--- config.mk ---
export PLATFORM = ihp-sg13g2
export DESIGN_NAME = in_request_responder
export DESIGN_NICKNAME = d
export VERILOG_FILES = /design/src/rtl/in_request_responder_pkg.sv /design/src/rtl/in_request_responder_debounce_botao.sv /design/src/rtl/in_request_responder.sv
export SDC_FILE = /design/constraint.sdc
export NUM_CORES = 1
export LEC_CHECK = 0
export ABC_AREA = 0
export ABC_CLOCK_PERIOD_IN_PS = 980
export BUFFER_PORTS_ARGS = -buffer_cell sg13g2_buf_4
export CORE_UTILIZATION = 49
export DETAILED_ROUTE_END_ITERATION = 8
export PLACE_DENSITY = 0.87
export SETUP_SLACK_MARGIN = 0.5
export SYNTH_ARGS = -nofsm -noshare
export SYNTH_HDL_FRONTEND = slang
export SYNTH_SLANG_ARGS = --single-unit
--- constraint.sdc ---
create_clock -name clock -period 0.98 [get_ports clock]
set_input_delay 0.196 -clock clock [delete_from_list [all_inputs] [get_ports clock]]
set_output_delay 0.196 -clock clock [all_outputs]
set_load 0.01 [all_outputs]
--- src/rtl/in_request_responder_pkg.sv ---
// Shared types for the CPU IN responder: FSM encoding and the zero-extension helper.
package in_request_responder_pkg;

    localparam int LARGURA_DADO   = 32;
    localparam int LARGURA_CHAVES = 4;

    typedef enum logic [2:0] {
        OCIOSO         = 3'd0,
        SOLTURA_PREVIA = 3'd1,
        AGUARDA        = 3'd2,
        CAPTURA        = 3'd3,
        SOLTURA        = 3'd4
    } estado_t;

    function automatic logic [LARGURA_DADO-1:0] estende_zero(input logic [LARGURA_CHAVES-1:0] v);
        return {{(LARGURA_DADO-LARGURA_CHAVES){1'b0}}, v};
    endfunction

endpackage

--- src/rtl/in_request_responder_debounce_botao.sv ---
// Button synchroniser + debouncer; stable level changes after DEBOUNCE_CYCLES stable cycles.
// Latency: SYNC_STAGES + DEBOUNCE_CYCLES cycles from raw edge to press_evt; no backpressure.
module debounce_botao #(
    parameter int DEBOUNCE_CYCLES   = 50000,
    parameter int SYNC_STAGES       = 2,
    parameter bit BOTAO_ATIVO_BAIXO = 1'b1
) (
    input  logic clock,
    input  logic reset,
    input  logic botao_bruto,
    output logic estavel,
    output logic press_evt
);
    localparam int CW = (DEBOUNCE_CYCLES > 2) ? $clog2(DEBOUNCE_CYCLES) : 1;
    localparam logic [CW-1:0] CNT_MAX = CW'(DEBOUNCE_CYCLES - 1);

    logic [SYNC_STAGES-1:0] sinc_q;
    logic [CW-1:0]          cnt_q;
    logic                   estavel_d1_q;
    logic                   nivel;

    assign nivel     = sinc_q[SYNC_STAGES-1] ^ BOTAO_ATIVO_BAIXO;
    assign press_evt = estavel & ~estavel_d1_q;

    always_ff @(posedge clock) begin
        if (reset) begin
            // Chain resets to the raw "released" level so no spurious press follows reset.
            sinc_q       <= {SYNC_STAGES{BOTAO_ATIVO_BAIXO}};
            cnt_q        <= '0;
            estavel      <= 1'b0;
            estavel_d1_q <= 1'b0;
        end else begin
            sinc_q       <= {sinc_q[SYNC_STAGES-2:0], botao_bruto};
            estavel_d1_q <= estavel;
            if (nivel != estavel) begin
                if (cnt_q == CNT_MAX) begin
                    estavel <= ~estavel;
                    cnt_q   <= '0;
                end else begin
                    cnt_q <= cnt_q + 1'b1;
                end
            end else begin
                cnt_q <= '0;
            end
        end
    end

endmodule

--- src/rtl/in_request_responder.sv ---
// Responder for the CPU IN handshake: stalls the core until an operator press, then returns the switches.
// Latency: dado_valido one cycle after the debounced press; the core is held via pausa while waiting.
module in_request_responder
    import in_request_responder_pkg::*;
#(
    parameter int DEBOUNCE_CYCLES   = 50000,
    parameter int SYNC_STAGES       = 2,
    parameter bit BOTAO_ATIVO_BAIXO = 1'b1
) (
    input  logic                    clock,
    input  logic                    reset,
    input  logic                    comando_in,
    input  logic                    botao_placa,
    input  logic [LARGURA_CHAVES-1:0] entrada_dados,
    output logic                    pausa,
    output logic                    dado_valido,
    output logic [LARGURA_DADO-1:0] dado_lido,
    output logic                    led_in,
    output logic                    botao_estavel
);
    estado_t estado_q, estado_d;
    logic    pendente_q, pendente_d;
    logic    captura;
    logic    press_evt;
    logic [SYNC_STAGES-1:0][LARGURA_CHAVES-1:0] chaves_sinc_q;

    debounce_botao #(
        .DEBOUNCE_CYCLES  (DEBOUNCE_CYCLES),
        .SYNC_STAGES      (SYNC_STAGES),
        .BOTAO_ATIVO_BAIXO(BOTAO_ATIVO_BAIXO)
    ) u_debounce (
        .clock      (clock),
        .reset      (reset),
        .botao_bruto(botao_placa),
        .estavel    (botao_estavel),
        .press_evt  (press_evt)
    );

    always_ff @(posedge clock) begin
        if (reset) begin
            estado_q      <= OCIOSO;
            pendente_q    <= 1'b0;
            dado_lido     <= '0;
            chaves_sinc_q <= '0;
        end else begin
            estado_q      <= estado_d;
            pendente_q    <= pendente_d;
            chaves_sinc_q <= {chaves_sinc_q[SYNC_STAGES-2:0], entrada_dados};
            if (captura) begin
                dado_lido <= estende_zero(chaves_sinc_q[SYNC_STAGES-1]);
            end
        end
    end

    always_comb begin
        estado_d    = estado_q;
        pendente_d  = pendente_q;
        captura     = 1'b0;
        pausa       = 1'b0;
        led_in      = 1'b0;
        dado_valido = 1'b0;
        unique case (estado_q)
            OCIOSO: begin
                pendente_d = 1'b0;
                // A press already held when the request arrives must be released first.
                if (comando_in) estado_d = botao_estavel ? SOLTURA_PREVIA : AGUARDA;
            end
            SOLTURA_PREVIA: begin
                pausa  = 1'b1;
                led_in = 1'b1;
                if (!comando_in)         estado_d = OCIOSO;
                else if (!botao_estavel) estado_d = AGUARDA;
            end
            AGUARDA: begin
                pausa  = 1'b1;
                led_in = 1'b1;
                if (!comando_in) begin
                    estado_d = OCIOSO;
                end else if (press_evt) begin
                    estado_d = CAPTURA;
                    captura  = 1'b1;
                end
            end
            CAPTURA: begin
                dado_valido = 1'b1;
                estado_d    = SOLTURA;
            end
            SOLTURA: begin
                if (comando_in) pendente_d = 1'b1;
                // A request seen before release waits for a fresh press, never reuses this one.
                if (!botao_estavel) begin
                    estado_d   = (pendente_q || comando_in) ? AGUARDA : OCIOSO;
                    pendente_d = 1'b0;
                end
            end
            default: estado_d = OCIOSO;
        endcase
    end

endmodule

==> impl_metrics.csv, run 1 <==
group,metric,value,unit
routing,drc,0,
synthesis,synth_seq_area_share,53.4,%
routing,num_vias,1404,
sta,max_slew_margin,94.5,%
placed_design,portBuffers,15,
power,power_switching,0.000498,W
layout,finalNetCount,300,
synthesis,yosys_warnings,1,
sta,timing_hold_violations_final,0,
floorplanning,floorplan.initialDensity,51.0,%
floorplanning,design.die.area,13700,sq um
synthesis,avgSynthCellArea,16.8,sq um
routing,drt-vias-per-instance,4.73,
synthesis,synthesis.area,3300,sq um
critical_path,cp-start-kind,"register",
global_route,grt_antenna_before_repair,0,
layout,share_of_cells_above_drive_strength_1,30.3,%
layout,finish.cell_count_without_fillers,297,
worst_hold_path,worst_hold_path_type,"input pin to register",
power,vdd.ir_drop.worst,10.1,mV
clocking,clk_path_buf_depth,2,
clocking,clockRootBuffer,"sg13g2_buf_4",
routing,finalWirelength,5.72,mm
floorplanning,placeableCoreArea,6480,sq um
synthesis,ys_types,31,
power,netSwitchingFraction,16.4,%
critical_path,critPathKind,"register to output pin",
status,status,"finished, final reports clean",
sta,max_fanout_violation_count,0,
sta,skew,0.00736,ns
routing,drt_first_iter_violations,72,
clocking,clkSlewWorstSetupHoldPaths,0.04,ns
floorplanning,floorplan.die.width,117,um
sta,setup_violations,0,
clocking,cts_tree,"done",
synthesis,ys_top_cells_by_count,"sg13g2_dfrbpq_1 (36), sg13g2_buf_1 (32), sg13g2_nor2_1 (23)",
sta,timing.fmax,1.04,GHz
routing,wl_per_cell,19.2,um
sta,worst-slew-pin-transition,0.139,ns
power,clock_share_of_power,23.8,%
synthesis,post-synth-top-count-cell,"sg13g2_dfrbpq_1",
critical_path,worst-endpoint-required,0.78,ns
layout,n_antenna_cell,0,
critical_path,timing.critical_path.buf_inv,2,
global_route,vias_in_the_first_global_route,1437,
floorplanning,floorplan.io_pins,44,
clocking,clkSinkCount,36,
clocking,ctsHtreeMaxLevel,3,
clocking,cts-buffers-inserted,9,
floorplanning,fp-row-count,21,
layout,final_cell_area,4530,sq um
sta,report.final.slew_viol_count,0,
synthesis,synth_top_area_cell,"sg13g2_dfrbpq_1",
placed_design,routabilityCongestion,0.520,
critical_path,cp-end-kind,"output pin",
routing,ant_nets,0,
synthesis,postSynth.topFlopCell,"sg13g2_dfrbpq_1",
sta,rsz_0062_raised_after_global_routing,"yes",
synthesis,synth_cells,197,
global_route,wire_length_of_the_first_global_routing_pass,9.00,mm
floorplanning,floorplan.tapcells,0,
placed_design,dp.final_hpwl,3.91,mm
floorplanning,chipHeight,117,um
power,power.static_leakage,158,nW
flow_run,drv.max_cap_violation_count,0,
sta,totalNegativeSetupSlack,0,ns
layout,post-route-util,69.9,%
synthesis,synthDominantCellAreaShare,53.4,%
global_route,grt_max_degree,9,
global_route,overflow,0,
placed_design,dpl-instance-area,3870,sq um
clocking,clock_insertion_delay_at_the_later_pin_of_the_skew_report,0.22,ns
power,sequential_share_of_power,67.1,%
sta,min_period_over_period,97.8,%
global_route,gr_usage_total,6.00,%
power,internal-power,0.00253,W
synthesis,ys_seq_elements,36,
critical_path,critical_path.max_stage_delay,0.19,ns
power,power_density,670,nW/um^2
critical_path,worst_path_dominant_cell_family,"flip-flops",
power,p_comb_share,9.1,%
layout,syn2layout_area_growth,37.1,%
critical_path,slowest_stage,"sg13g2_dfrbpq_2",
critical_path,signal_arrival_time_at_the_worst_endpoint,0.76,ns
routing,first_pass_iters,4,
sta,final_period_minus_worst_setup_slack,0.959,ns
synthesis,ys_top_cells_by_area,"sg13g2_dfrbpq_1 (53%), sg13g2_buf_1 (7.0%), sg13g2_nor2_1 (5.1%)",
power,fin_total_pwr,0.00303,W
critical_path,r2r_slack,0.02,ns
critical_path,path_max_fanout,3,
placed_design,place_inst,254,
critical_path,cp_cell_sequence,"buf_2 > xnor2_1 > nor2_2 > buf_4",
-- repair_timing --
action	CTS	global route
pin swaps	18	15
setup buffers	19	8
endpoints found under the hold margin	0	0
hold buffers	0	0
endpoints found under the setup margin	39	34
resized for setup	40	15
-- layer usage --
layer	vias up	global-route usage, %	wire, um
Metal1	776	-	-
Metal2	599	16.9	3450
Metal3	29	8.29	2120
Metal4	0	0	146
Metal5	-	0	0
-- cells by family (layout without fill, tap and decap cells) --
group                  after synthesis  count (layout)  share of synthesized area, %
multiplexers                         1               1                         0.549
other                                2              64                         0.439
buffers and inverters               42              80                          10.4
flip-flops                          36              36                          53.4
XOR/XNOR                            15              15                          6.59
AND/OR/NAND/NOR                     82              82                          22.4
AO/OA/AOI/OAI                       19              19                          6.20
-- sequential cells by signal, indices dropped and copies added, names as in the netlist --
| name | cells |
|---|---|
| u_debounce.cnt_q | 16 |
| chaves_sinc_q | 8 |
| dado_lido | 4 |
| estado_q | 3 |
| u_debounce.sinc_q | 2 |
| pendente_q | 1 |
| u_debounce.estavel | 1 |
| u_debounce.estavel_d1_q | 1 |
-- path summary, 6_finish.rpt --
kind	from	endpoint	depth (start not counted)
setup reg to reg	u_debounce.cnt_q[2]$_SDFF_PP0_	u_debounce.cnt_q[11]$_SDFF_PP0_	5
hold / removal	entrada_dados[2]	chaves_sinc_q[2]$_SDFF_PP0_	2
hold reg to reg	chaves_sinc_q[1]$_SDFF_PP0_	chaves_sinc_q[5]$_SDFF_PP0_	1
setup / recovery	estado_q[1]$_SDFFE_PP0P_	pausa	4
-- cell usage in the layout (no fill, tap or decap), types with 2 or more instances in the layout --
cell             instances
sg13g2_xnor2_1           5
sg13g2_or2_1             2
sg13g2_buf_4            20
sg13g2_o21ai_1           3
sg13g2_xor2_1           10
sg13g2_dfrbpq_1         21
sg13g2_nor3_1            2
sg13g2_nor2_2           15
sg13g2_buf_1            27
sg13g2_tiehi            36
sg13g2_nand3_1           8
sg13g2_nor2b_1          10
sg13g2_a21oi_2           3
sg13g2_nand2_1           7
sg13g2_buf_8            16
sg13g2_buf_2             7
sg13g2_and2_1            2
sg13g2_or3_1             2
sg13g2_nor2_1            8
sg13g2_a21oi_1           6
sg13g2_nand2_2           5
sg13g2_and4_1            3
sg13g2_nand4_1           4
sg13g2_nand2b_1          8
sg13g2_inv_1             8
sg13g2_and4_2            2
sg13g2_a221oi_1          4
sg13g2_dfrbpq_2         15
sg13g2_tielo            28
-- layout make-up --
type                       instances  area [sq um]
fill                             280          1950
sequential                        36          1790
multi-input combinational        117          1280
timing repair buffer              58           775
tie                               64           464
clock buffer                      12           152
inverter                           6          39.9
clock inverter                     4          21.8
-- through the flow --
step | worst slack (ns) | hold WS (ns)
global placement | 0.0604 | 0.248
finish | 0.0212 | 0.129
global route | -0.0526 | 0.106
CTS | 0.00309 | 0.120
detailed placement | 0.0352 | 0.250
floorplan | 0.116 | 0.244
-- power groups by stage --
stage / Combinational, W / Sequential, W / Clock (W)
after floorplan: 0.000179 / 0.00206 / 0
after global placement: 0.000212 / 0.00206 / 0
after detailed placement: 0.000216 / 0.00206 / 0
after CTS: 0.000252 / 0.00204 / 0.000733
after global routing: 0.000301 / 0.00204 / 0.000800
final: 0.000275 / 0.00204 / 0.000722
Note: power is estimated with default switching activity, not from simulation.
==> inputs of run 2 (changes only) <==
--- a/config.mk
+++ b/config.mk
@@ -5,10 +5,10 @@
 export SDC_FILE = /design/constraint.sdc
 export NUM_CORES = 1
 export LEC_CHECK = 0
-export ABC_AREA = 0
+export ABC_AREA = 1
 export ABC_CLOCK_PERIOD_IN_PS = 980
 export BUFFER_PORTS_ARGS = -buffer_cell sg13g2_buf_4
-export CORE_UTILIZATION = 49
+export CORE_UTILIZATION = 48
 export DETAILED_ROUTE_END_ITERATION = 8
 export PLACE_DENSITY = 0.87
 export SETUP_SLACK_MARGIN = 0.5
==> run 2 against run 1 <==
  * The flow now finishes with violations (setup timing)
  * Register-to-register slack got worse by 0.27 ns
  * Cell count up 8.1%
  * Maximum frequency is 22% lower
  * Highest routed layer unchanged
  * Non-clock buffer count is 20 higher
==> impl_metrics.csv, run 2 <==
group,metric,value,unit
status,status,"finished with violations",
status,violations,"setup timing",
sta,min_period_over_period,126,%
critical_path,cp_cell_sequence,"inv_2 > nor3_2 > nand4_1 > nor3_2 > nand3_1 > nor3_2 > buf_1 > buf_1 > nor3_2",
critical_path,slowest_stage,"sg13g2_dfrbpq_1",
global_route,vias_in_the_first_global_route,1517,
floorplanning,placeableCoreArea,6020,sq um
synthesis,ys_seq_elements,36,
placed_design,portBuffers,15,
global_route,gr_usage_total,6.77,%
sta,skew,0.00611,ns
critical_path,timing.critical_path.buf_inv,3,
clocking,cts-buffers-inserted,9,
floorplanning,design.die.area,13200,sq um
floorplanning,chipHeight,115,um
clocking,clock_insertion_delay_at_the_later_pin_of_the_skew_report,0.23,ns
synthesis,ys_types,23,
synthesis,synth_top_area_cell,"sg13g2_dfrbpq_1",
critical_path,reg2reg_depth,9,
placed_design,place_inst,273,
sta,worst_hold_slack,0.119,ns
critical_path,crit_top_cell,"sg13g2_nor3_2",
synthesis,ys_top_cells_by_area,"sg13g2_dfrbpq_1 (57%), sg13g2_buf_1 (7.5%), sg13g2_nor3_1 (5.9%)",
power,vdd.ir_drop.worst,4.90,mV
critical_path,cp-start-kind,"register",
layout,finalNetCount,324,
layout,final_common_cell,"sg13g2_buf_1",
critical_path,worst-endpoint-required,1.09,ns
clocking,clockRootBuffer,"sg13g2_buf_4",
synthesis,synthesis.area,3080,sq um
sta,final_period_minus_worst_setup_slack,1.23,ns
floorplanning,floorplan.initialDensity,51.1,%
synthesis,synth_cells,197,
layout,n_antenna_cell,0,
layout,number_of_flip_flops_in_the_largest_register,16,
synthesis,synth_seq_area_share,57.3,%
floorplanning,fp-row-count,20,
routing,first_pass_iters,4,
sta,max_slew_margin,93.0,%
power,power_density,792,nW/um^2
synthesis,avgSynthCellArea,15.6,sq um
sta,report.final.slew_viol_count,0,
synthesis,synthDominantCellAreaShare,57.3,%
worst_hold_path,worst_hold_path.num_cells,2,
placed_design,routabilityCongestion,0.529,
worst_hold_path,worst_hold_path_type,"input pin to register",
critical_path,path_max_fanout,4,
layout,most-common-layout-cells,"sg13g2_buf_1 (48), sg13g2_tiehi (36), sg13g2_tielo (28), sg13g2_dfrbpq_1 (26), sg13g2_inv_1 (19)",
critical_path,r2r_slack,-0.25,ns
sta,timing.final.ws_setup,-0.251,ns
layout,max_flop_register,"u_debounce.cnt_q",
sta,max_fanout_violation_count,0,
critical_path,cp-end-kind,"register",
layout,finish.cell_count_without_fillers,321,
routing,finalWirelength,6.00,mm
routing,num_vias,1506,
global_route,overflow,0,
global_route,grt_max_degree,9,
clocking,cts_tree,"done",
routing,wl_per_cell,18.7,um
layout,layout_top_registers,"u_debounce.cnt_q (16), chaves_sinc_q (8), dado_lido (4)",
sta,worst-slew-pin-transition,0.175,ns
layout,syn2layout_area_growth,46.8,%
routing,ant_nets,0,
synthesis,post-synth-top-count-cell,"sg13g2_dfrbpq_1",
routing,drt_first_iter_violations,106,
flow_run,drv.max_cap_violation_count,0,
critical_path,critical_path.max_stage_delay,0.19,ns
global_route,grt_antenna_before_repair,0,
sta,totalNegativeSetupSlack,-2.72,ns
sta,timing.fmax,0.812,GHz
critical_path,signal_arrival_time_at_the_worst_endpoint,1.34,ns
floorplanning,floorplan.tapcells,0,
clocking,cts_hold_repair.buffers,0,
routing,drt-vias-per-instance,4.69,
synthesis,yosys_warnings,1,
clocking,clkSinkCount,36,
synthesis,ys_top_cells_by_count,"sg13g2_dfrbpq_1 (36), sg13g2_buf_1 (32), sg13g2_inv_1 (23)",
layout,share_of_cells_above_drive_strength_1,30.8,%
power,power.static_leakage,125,nW
critical_path,critPathKind,"register to register",
sta,rsz_0062_raised_after_global_routing,"yes",
clocking,ctsHtreeMaxLevel,3,
critical_path,worst-path-stages,9,
floorplanning,floorplan.die.width,115,um
critical_path,worst_path_dominant_cell_family,"simple AND/OR/NAND/NOR gates",
sta,timing_hold_violations_final,0,
floorplanning,floorplan.io_pins,44,
routing,drc,0,
clocking,clk_path_buf_depth,2,
synthesis,postSynth.topFlopCell,"sg13g2_dfrbpq_1",
clocking,clkSlewWorstSetupHoldPaths,0.05,ns
placed_design,dp.final_hpwl,3.91,mm
sta,setup_violations,26,
global_route,wire_length_of_the_first_global_routing_pass,9.45,mm
## run 2: cell count changes after synthesis, sizes merged, moves of 3 or more
cell    before  now
nor3         3   23
inv          6   23
xor2        10    0
nand3        8    2
and4         5    0
o21ai        3    8
xnor2        5    0
buf         36   32
nand2b       9    5
a221oi       4    1
nor2b       11   14
## run 2: final timing paths
kind / startpoint / to
setup / recovery: u_debounce.cnt_q[2]$_SDFF_PP0_ / u_debounce.cnt_q[13]$_SDFF_PP0_
hold / removal: entrada_dados[3] / chaves_sinc_q[3]$_SDFF_PP0_
setup reg to reg: u_debounce.cnt_q[2]$_SDFF_PP0_ / u_debounce.cnt_q[13]$_SDFF_PP0_
hold reg to reg: chaves_sinc_q[0]$_SDFF_PP0_ / chaves_sinc_q[4]$_SDFF_PP0_
## run 2: final cells by class
type                    instances  area (sq um)
flip-flops and latches         36          1780
clock buffers                  12           152
tie cells                      64           464
repair buffers                 78           829
fillers                       266          1500
multi-input cells             104          1120
clock inverters                 4          21.8
inverters                      23           147
## run 2: layer usage
| metal | vias up | GRT usage [%] | routed length, um |
|---|---|---|---|
| Metal3 | 54 | 8.97 | 2210 |
| Metal2 | 631 | 18.9 | 3400 |
| Metal5 | - | 0 | 0 |
| Metal4 | 0 | 0.440 | 379 |
| Metal1 | 821 | - | - |
## run 2: kinds of logic after synthesis
| logic type | count (synthesis) | share of synthesized area (%) |
|---|---|---|
| AOI/OAI and AO/OA | 23 | 7.19 |
| DFF | 36 | 57.3 |
| and+or+nand+nor | 81 | 23.5 |
| other | 2 | 0.471 |
| buffers and inverters | 55 | 11.6 |
## run 2: worst register-to-register path: cells and delay by family, from the launching register on
family                 cells  stage delay (ns)
DFF                        1             0.19
and+or+nand+nor            6             0.71
buffers and inverters      3             0.22
## run 2: metrics by stage
stage | total power (W) | utilization [%] | cell area, sq um | worst slack [ns]
floorplan | 0.00241 | - | 3620 | -0.289
global placement | 0.00252 | 63.4 | 3820 | -0.156
detailed placement | 0.00253 | 63.4 | 3820 | -0.242
CTS | 0.00347 | 72.3 | 4360 | -0.246
global route | 0.00374 | 75.1 | 4520 | -0.378
finish | 0.00358 | 75.1 | 4520 | -0.251
## run 2: repair_timing
item                       in CTS  in global routing
setup endpoints to repair      33                 33
cloned                          0                  0
gates resized for setup        37                 22
setup buffers                  23                  9
pin swaps                      10                 11
## run 2: report_power, final
group	switching (W)	total, W	internal [W]
Clock	0.000359	0.000741	0.000383
Sequential	0.0000391	0.00210	0.00206
Combinational	0.000343	0.000743	0.000400
Total	0.000741	0.00358	0.00284
==> inputs of run 3 (changes only) <==
--- a/config.mk
+++ b/config.mk
@@ -11,6 +11,7 @@
 export CORE_UTILIZATION = 48
 export DETAILED_ROUTE_END_ITERATION = 8
 export PLACE_DENSITY = 0.87
+export REMOVE_ABC_BUFFERS = 1
 export SETUP_SLACK_MARGIN = 0.5
 export SYNTH_ARGS = -nofsm -noshare
 export SYNTH_HDL_FRONTEND = slang
==> run 3 against run 2 <==
  * The flow still finishes with violations (setup timing)
  * Count of clock-buffer cells in the layout fell by 3
  * Critical path depth rose by 3
  * Hold slack improved by 0.011 ns
  * Sequential power barely moved
  * Die area did not move
==> impl_metrics.csv, run 3 (synthesis gave the netlist of run 2 again) <==
group,metric,value,unit
status,status,"finished with violations",
status,violations,"setup timing",
critical_path,path_max_fanout,2,
floorplanning,floorplan.die.width,115,um
routing,num_vias,1660,
sta,skew,0.00641,ns
critical_path,critPathKind,"register to register",
sta,max_fanout_violation_count,0,
sta,rsz_0062_raised_after_global_routing,"yes",
sta,max_slew_margin,90.1,%
layout,n_antenna_cell,0,
power,power_density,766,nW/um^2
critical_path,crit_top_cell,"sg13g2_buf_1",
critical_path,critical_path.max_stage_delay,0.21,ns
critical_path,worst-endpoint-required,1.09,ns
sta,timing.final.ws_setup,-0.390,ns
floorplanning,placeableCoreArea,6020,sq um
sta,final_period_minus_worst_setup_slack,1.37,ns
sta,worst_hold_slack,0.130,ns
routing,drt-vias-per-instance,4.96,
global_route,overflow,0,
critical_path,critical_path.reg2reg.endpoint,"u_debounce.cnt_q[15]$_SDFF_PP0_",
clocking,clockRootBuffer,"sg13g2_buf_4",
critical_path,worst_path_dominant_cell_family,"simple AND/OR/NAND/NOR gates",
layout,share_of_cells_above_drive_strength_1,31.0,%
layout,area_of_combinational_cells_with_multiple_inputs,1130,sq um
critical_path,startpoint,"u_debounce.cnt_q[2]$_SDFF_PP0_",
clocking,cts-buffers-inserted,9,
sta,report.final.slew_viol_count,0,
worst_hold_path,worst_hold_path_type,"input pin to register",
critical_path,signal_arrival_time_at_the_worst_endpoint,1.48,ns
clocking,clk_path_buf_depth,2,
critical_path,critical_path.reg2reg.startpoint,"u_debounce.cnt_q[2]$_SDFF_PP0_",
global_route,wire_length_of_the_first_global_routing_pass,10.0,mm
placed_design,routabilityCongestion,0.522,
critical_path,worst-path-stages,12,
clocking,ctsHtreeMaxLevel,3,
critical_path,timing.critical_path.buf_inv,7,
routing,drt_first_iter_violations,150,
clocking,clkSinkCount,36,
layout,finish.cell_count_without_fillers,335,
floorplanning,floorplan.initialDensity,51.1,%
critical_path,reg2reg_depth,12,
layout,most-common-layout-cells,"sg13g2_buf_1 (56), sg13g2_tiehi (36), sg13g2_tielo (28), sg13g2_dfrbpq_1 (27), sg13g2_nor3_2 (20)",
sta,min_period_over_period,140,%
routing,finalWirelength,7.36,mm
global_route,vias_in_the_first_global_route,1574,
floorplanning,fp-row-count,20,
power,fin_total_pwr,0.00364,W
floorplanning,floorplan.io_pins,44,
layout,number_of_flip_flops_in_the_largest_register,16,
placed_design,place_inst,283,
routing,wl_per_cell,22.0,um
floorplanning,chipHeight,115,um
power,vdd.ir_drop.worst,4.21,mV
clocking,clock_insertion_delay_at_the_later_pin_of_the_skew_report,0.22,ns
layout,post-route-util,78.8,%
critical_path,cp_cell_sequence,"inv_2 > nor3_2 > buf_1 > buf_1 > buf_1 > buf_1 > buf_2 > nand4_1 > nor2b_2 > buf_1 > nand2_1 > nor2b_2",
floorplanning,floorplan.tapcells,0,
routing,ant_nets,0,
layout,fill_cells,208,
sta,timing.fmax,0.730,GHz
flow_run,drv.max_cap_violation_count,0,
routing,first_pass_iters,4,
critical_path,r2r_slack,-0.39,ns
critical_path,slowest_stage,"sg13g2_dfrbpq_1",
sta,worst-slew-pin-transition,0.248,ns
critical_path,critical_path.endpoint,"u_debounce.cnt_q[15]$_SDFF_PP0_",
global_route,gr_usage_total,7.08,%
placed_design,portBuffers,15,
sta,timing_hold_violations_final,0,
routing,drc,0,
layout,final_common_cell,"sg13g2_buf_1",
clocking,clkSlewWorstSetupHoldPaths,0.04,ns
placed_design,dp.final_hpwl,3.88,mm
floorplanning,design.die.area,13200,sq um
placed_design,dp_slack,-0.220,ns
sta,setup_violations,27,
clocking,cts_tree,"done",
worst_hold_path,hold_start,"entrada_dados[1]",
layout,area.sequential,1780,sq um
critical_path,cp-start-kind,"register",
layout,max_flop_register,"u_debounce.cnt_q",
layout,syn2layout_area_growth,54.2,%
global_route,grt_antenna_before_repair,0,
layout,layout_top_registers,"u_debounce.cnt_q (16), chaves_sinc_q (8), dado_lido (4)",
critical_path,cp-end-kind,"register",
global_route,grt_max_degree,9,
layout,finalNetCount,341,
power,power.static_leakage,122,nW
run 3: worst min-delay path by stage:
stage,endpoint,cells after the start
finish,chaves_sinc_q[1]$_SDFF_PP0_,2
global placement,chaves_sinc_q[6]$_SDFF_PP0_,1
floorplan,chaves_sinc_q[4]$_SDFF_PP0_,1
global route,chaves_sinc_q[1]$_SDFF_PP0_,2
CTS,chaves_sinc_q[0]$_SDFF_PP0_,2
detailed placement,chaves_sinc_q[5]$_SDFF_PP0_,1
run 3: area by class of cell:
class	count	share of cell area, %
multi-input combinational	104	23.9
inverter	23	3.10
clock inverter	4	0.459
timing repair buffer	95	22.6
tie	64	9.79
sequential	36	37.5
clock buffer	9	2.75
run 3: metrics by stage:
step                setup TNS, ns  instance area [sq um]
global placement            -1.19                   3820
finish                      -7.75                   4750
global route               -10.86                   4750
floorplan                   -1.27                   3300
detailed placement          -1.41                   3820
CTS                         -3.06                   4520
run 3: what timing repair did:
| item | in CTS | in global routing |
|---|---|---|
| setup endpoints to repair | 44 | 34 |
| setup buffers | 25 | 14 |
| gates resized for setup | 68 | 22 |
| hold buffers | 0 | 0 |
| pin swaps | 11 | 15 |
run 3: worst reg2reg max path, stage delays in order, from the launching register on:
cell and delay [ns]:
sg13g2_dfrbpq_1 0.21, sg13g2_inv_2 0.04, sg13g2_nor3_2 0.11, sg13g2_buf_1 0.09, sg13g2_buf_1 0.07, sg13g2_buf_1 0.06, sg13g2_buf_1 0.07, sg13g2_buf_2 0.08
sg13g2_nand4_1 0.17, sg13g2_nor2b_2 0.16, sg13g2_buf_1 0.10, sg13g2_nand2_1 0.06, sg13g2_nor2b_2 0.03
run 3: layer usage:
metal,GRT usage [%],up-vias,share of wire [%],routed length (um)
Metal1,-,845,-,-
Metal2,21.1,723,56,4130
Metal3,8.77,92,35,2570
Metal4,0,0,9.0,659
Metal5,0,-,0,0
run 3: power by group:
part / switching [W] / internal (W) / total [W]
logic: 0.000391 / 0.000461 / 0.000852
clock network: 0.000349 / 0.000349 / 0.000698
registers: 0.0000297 / 0.00206 / 0.00209
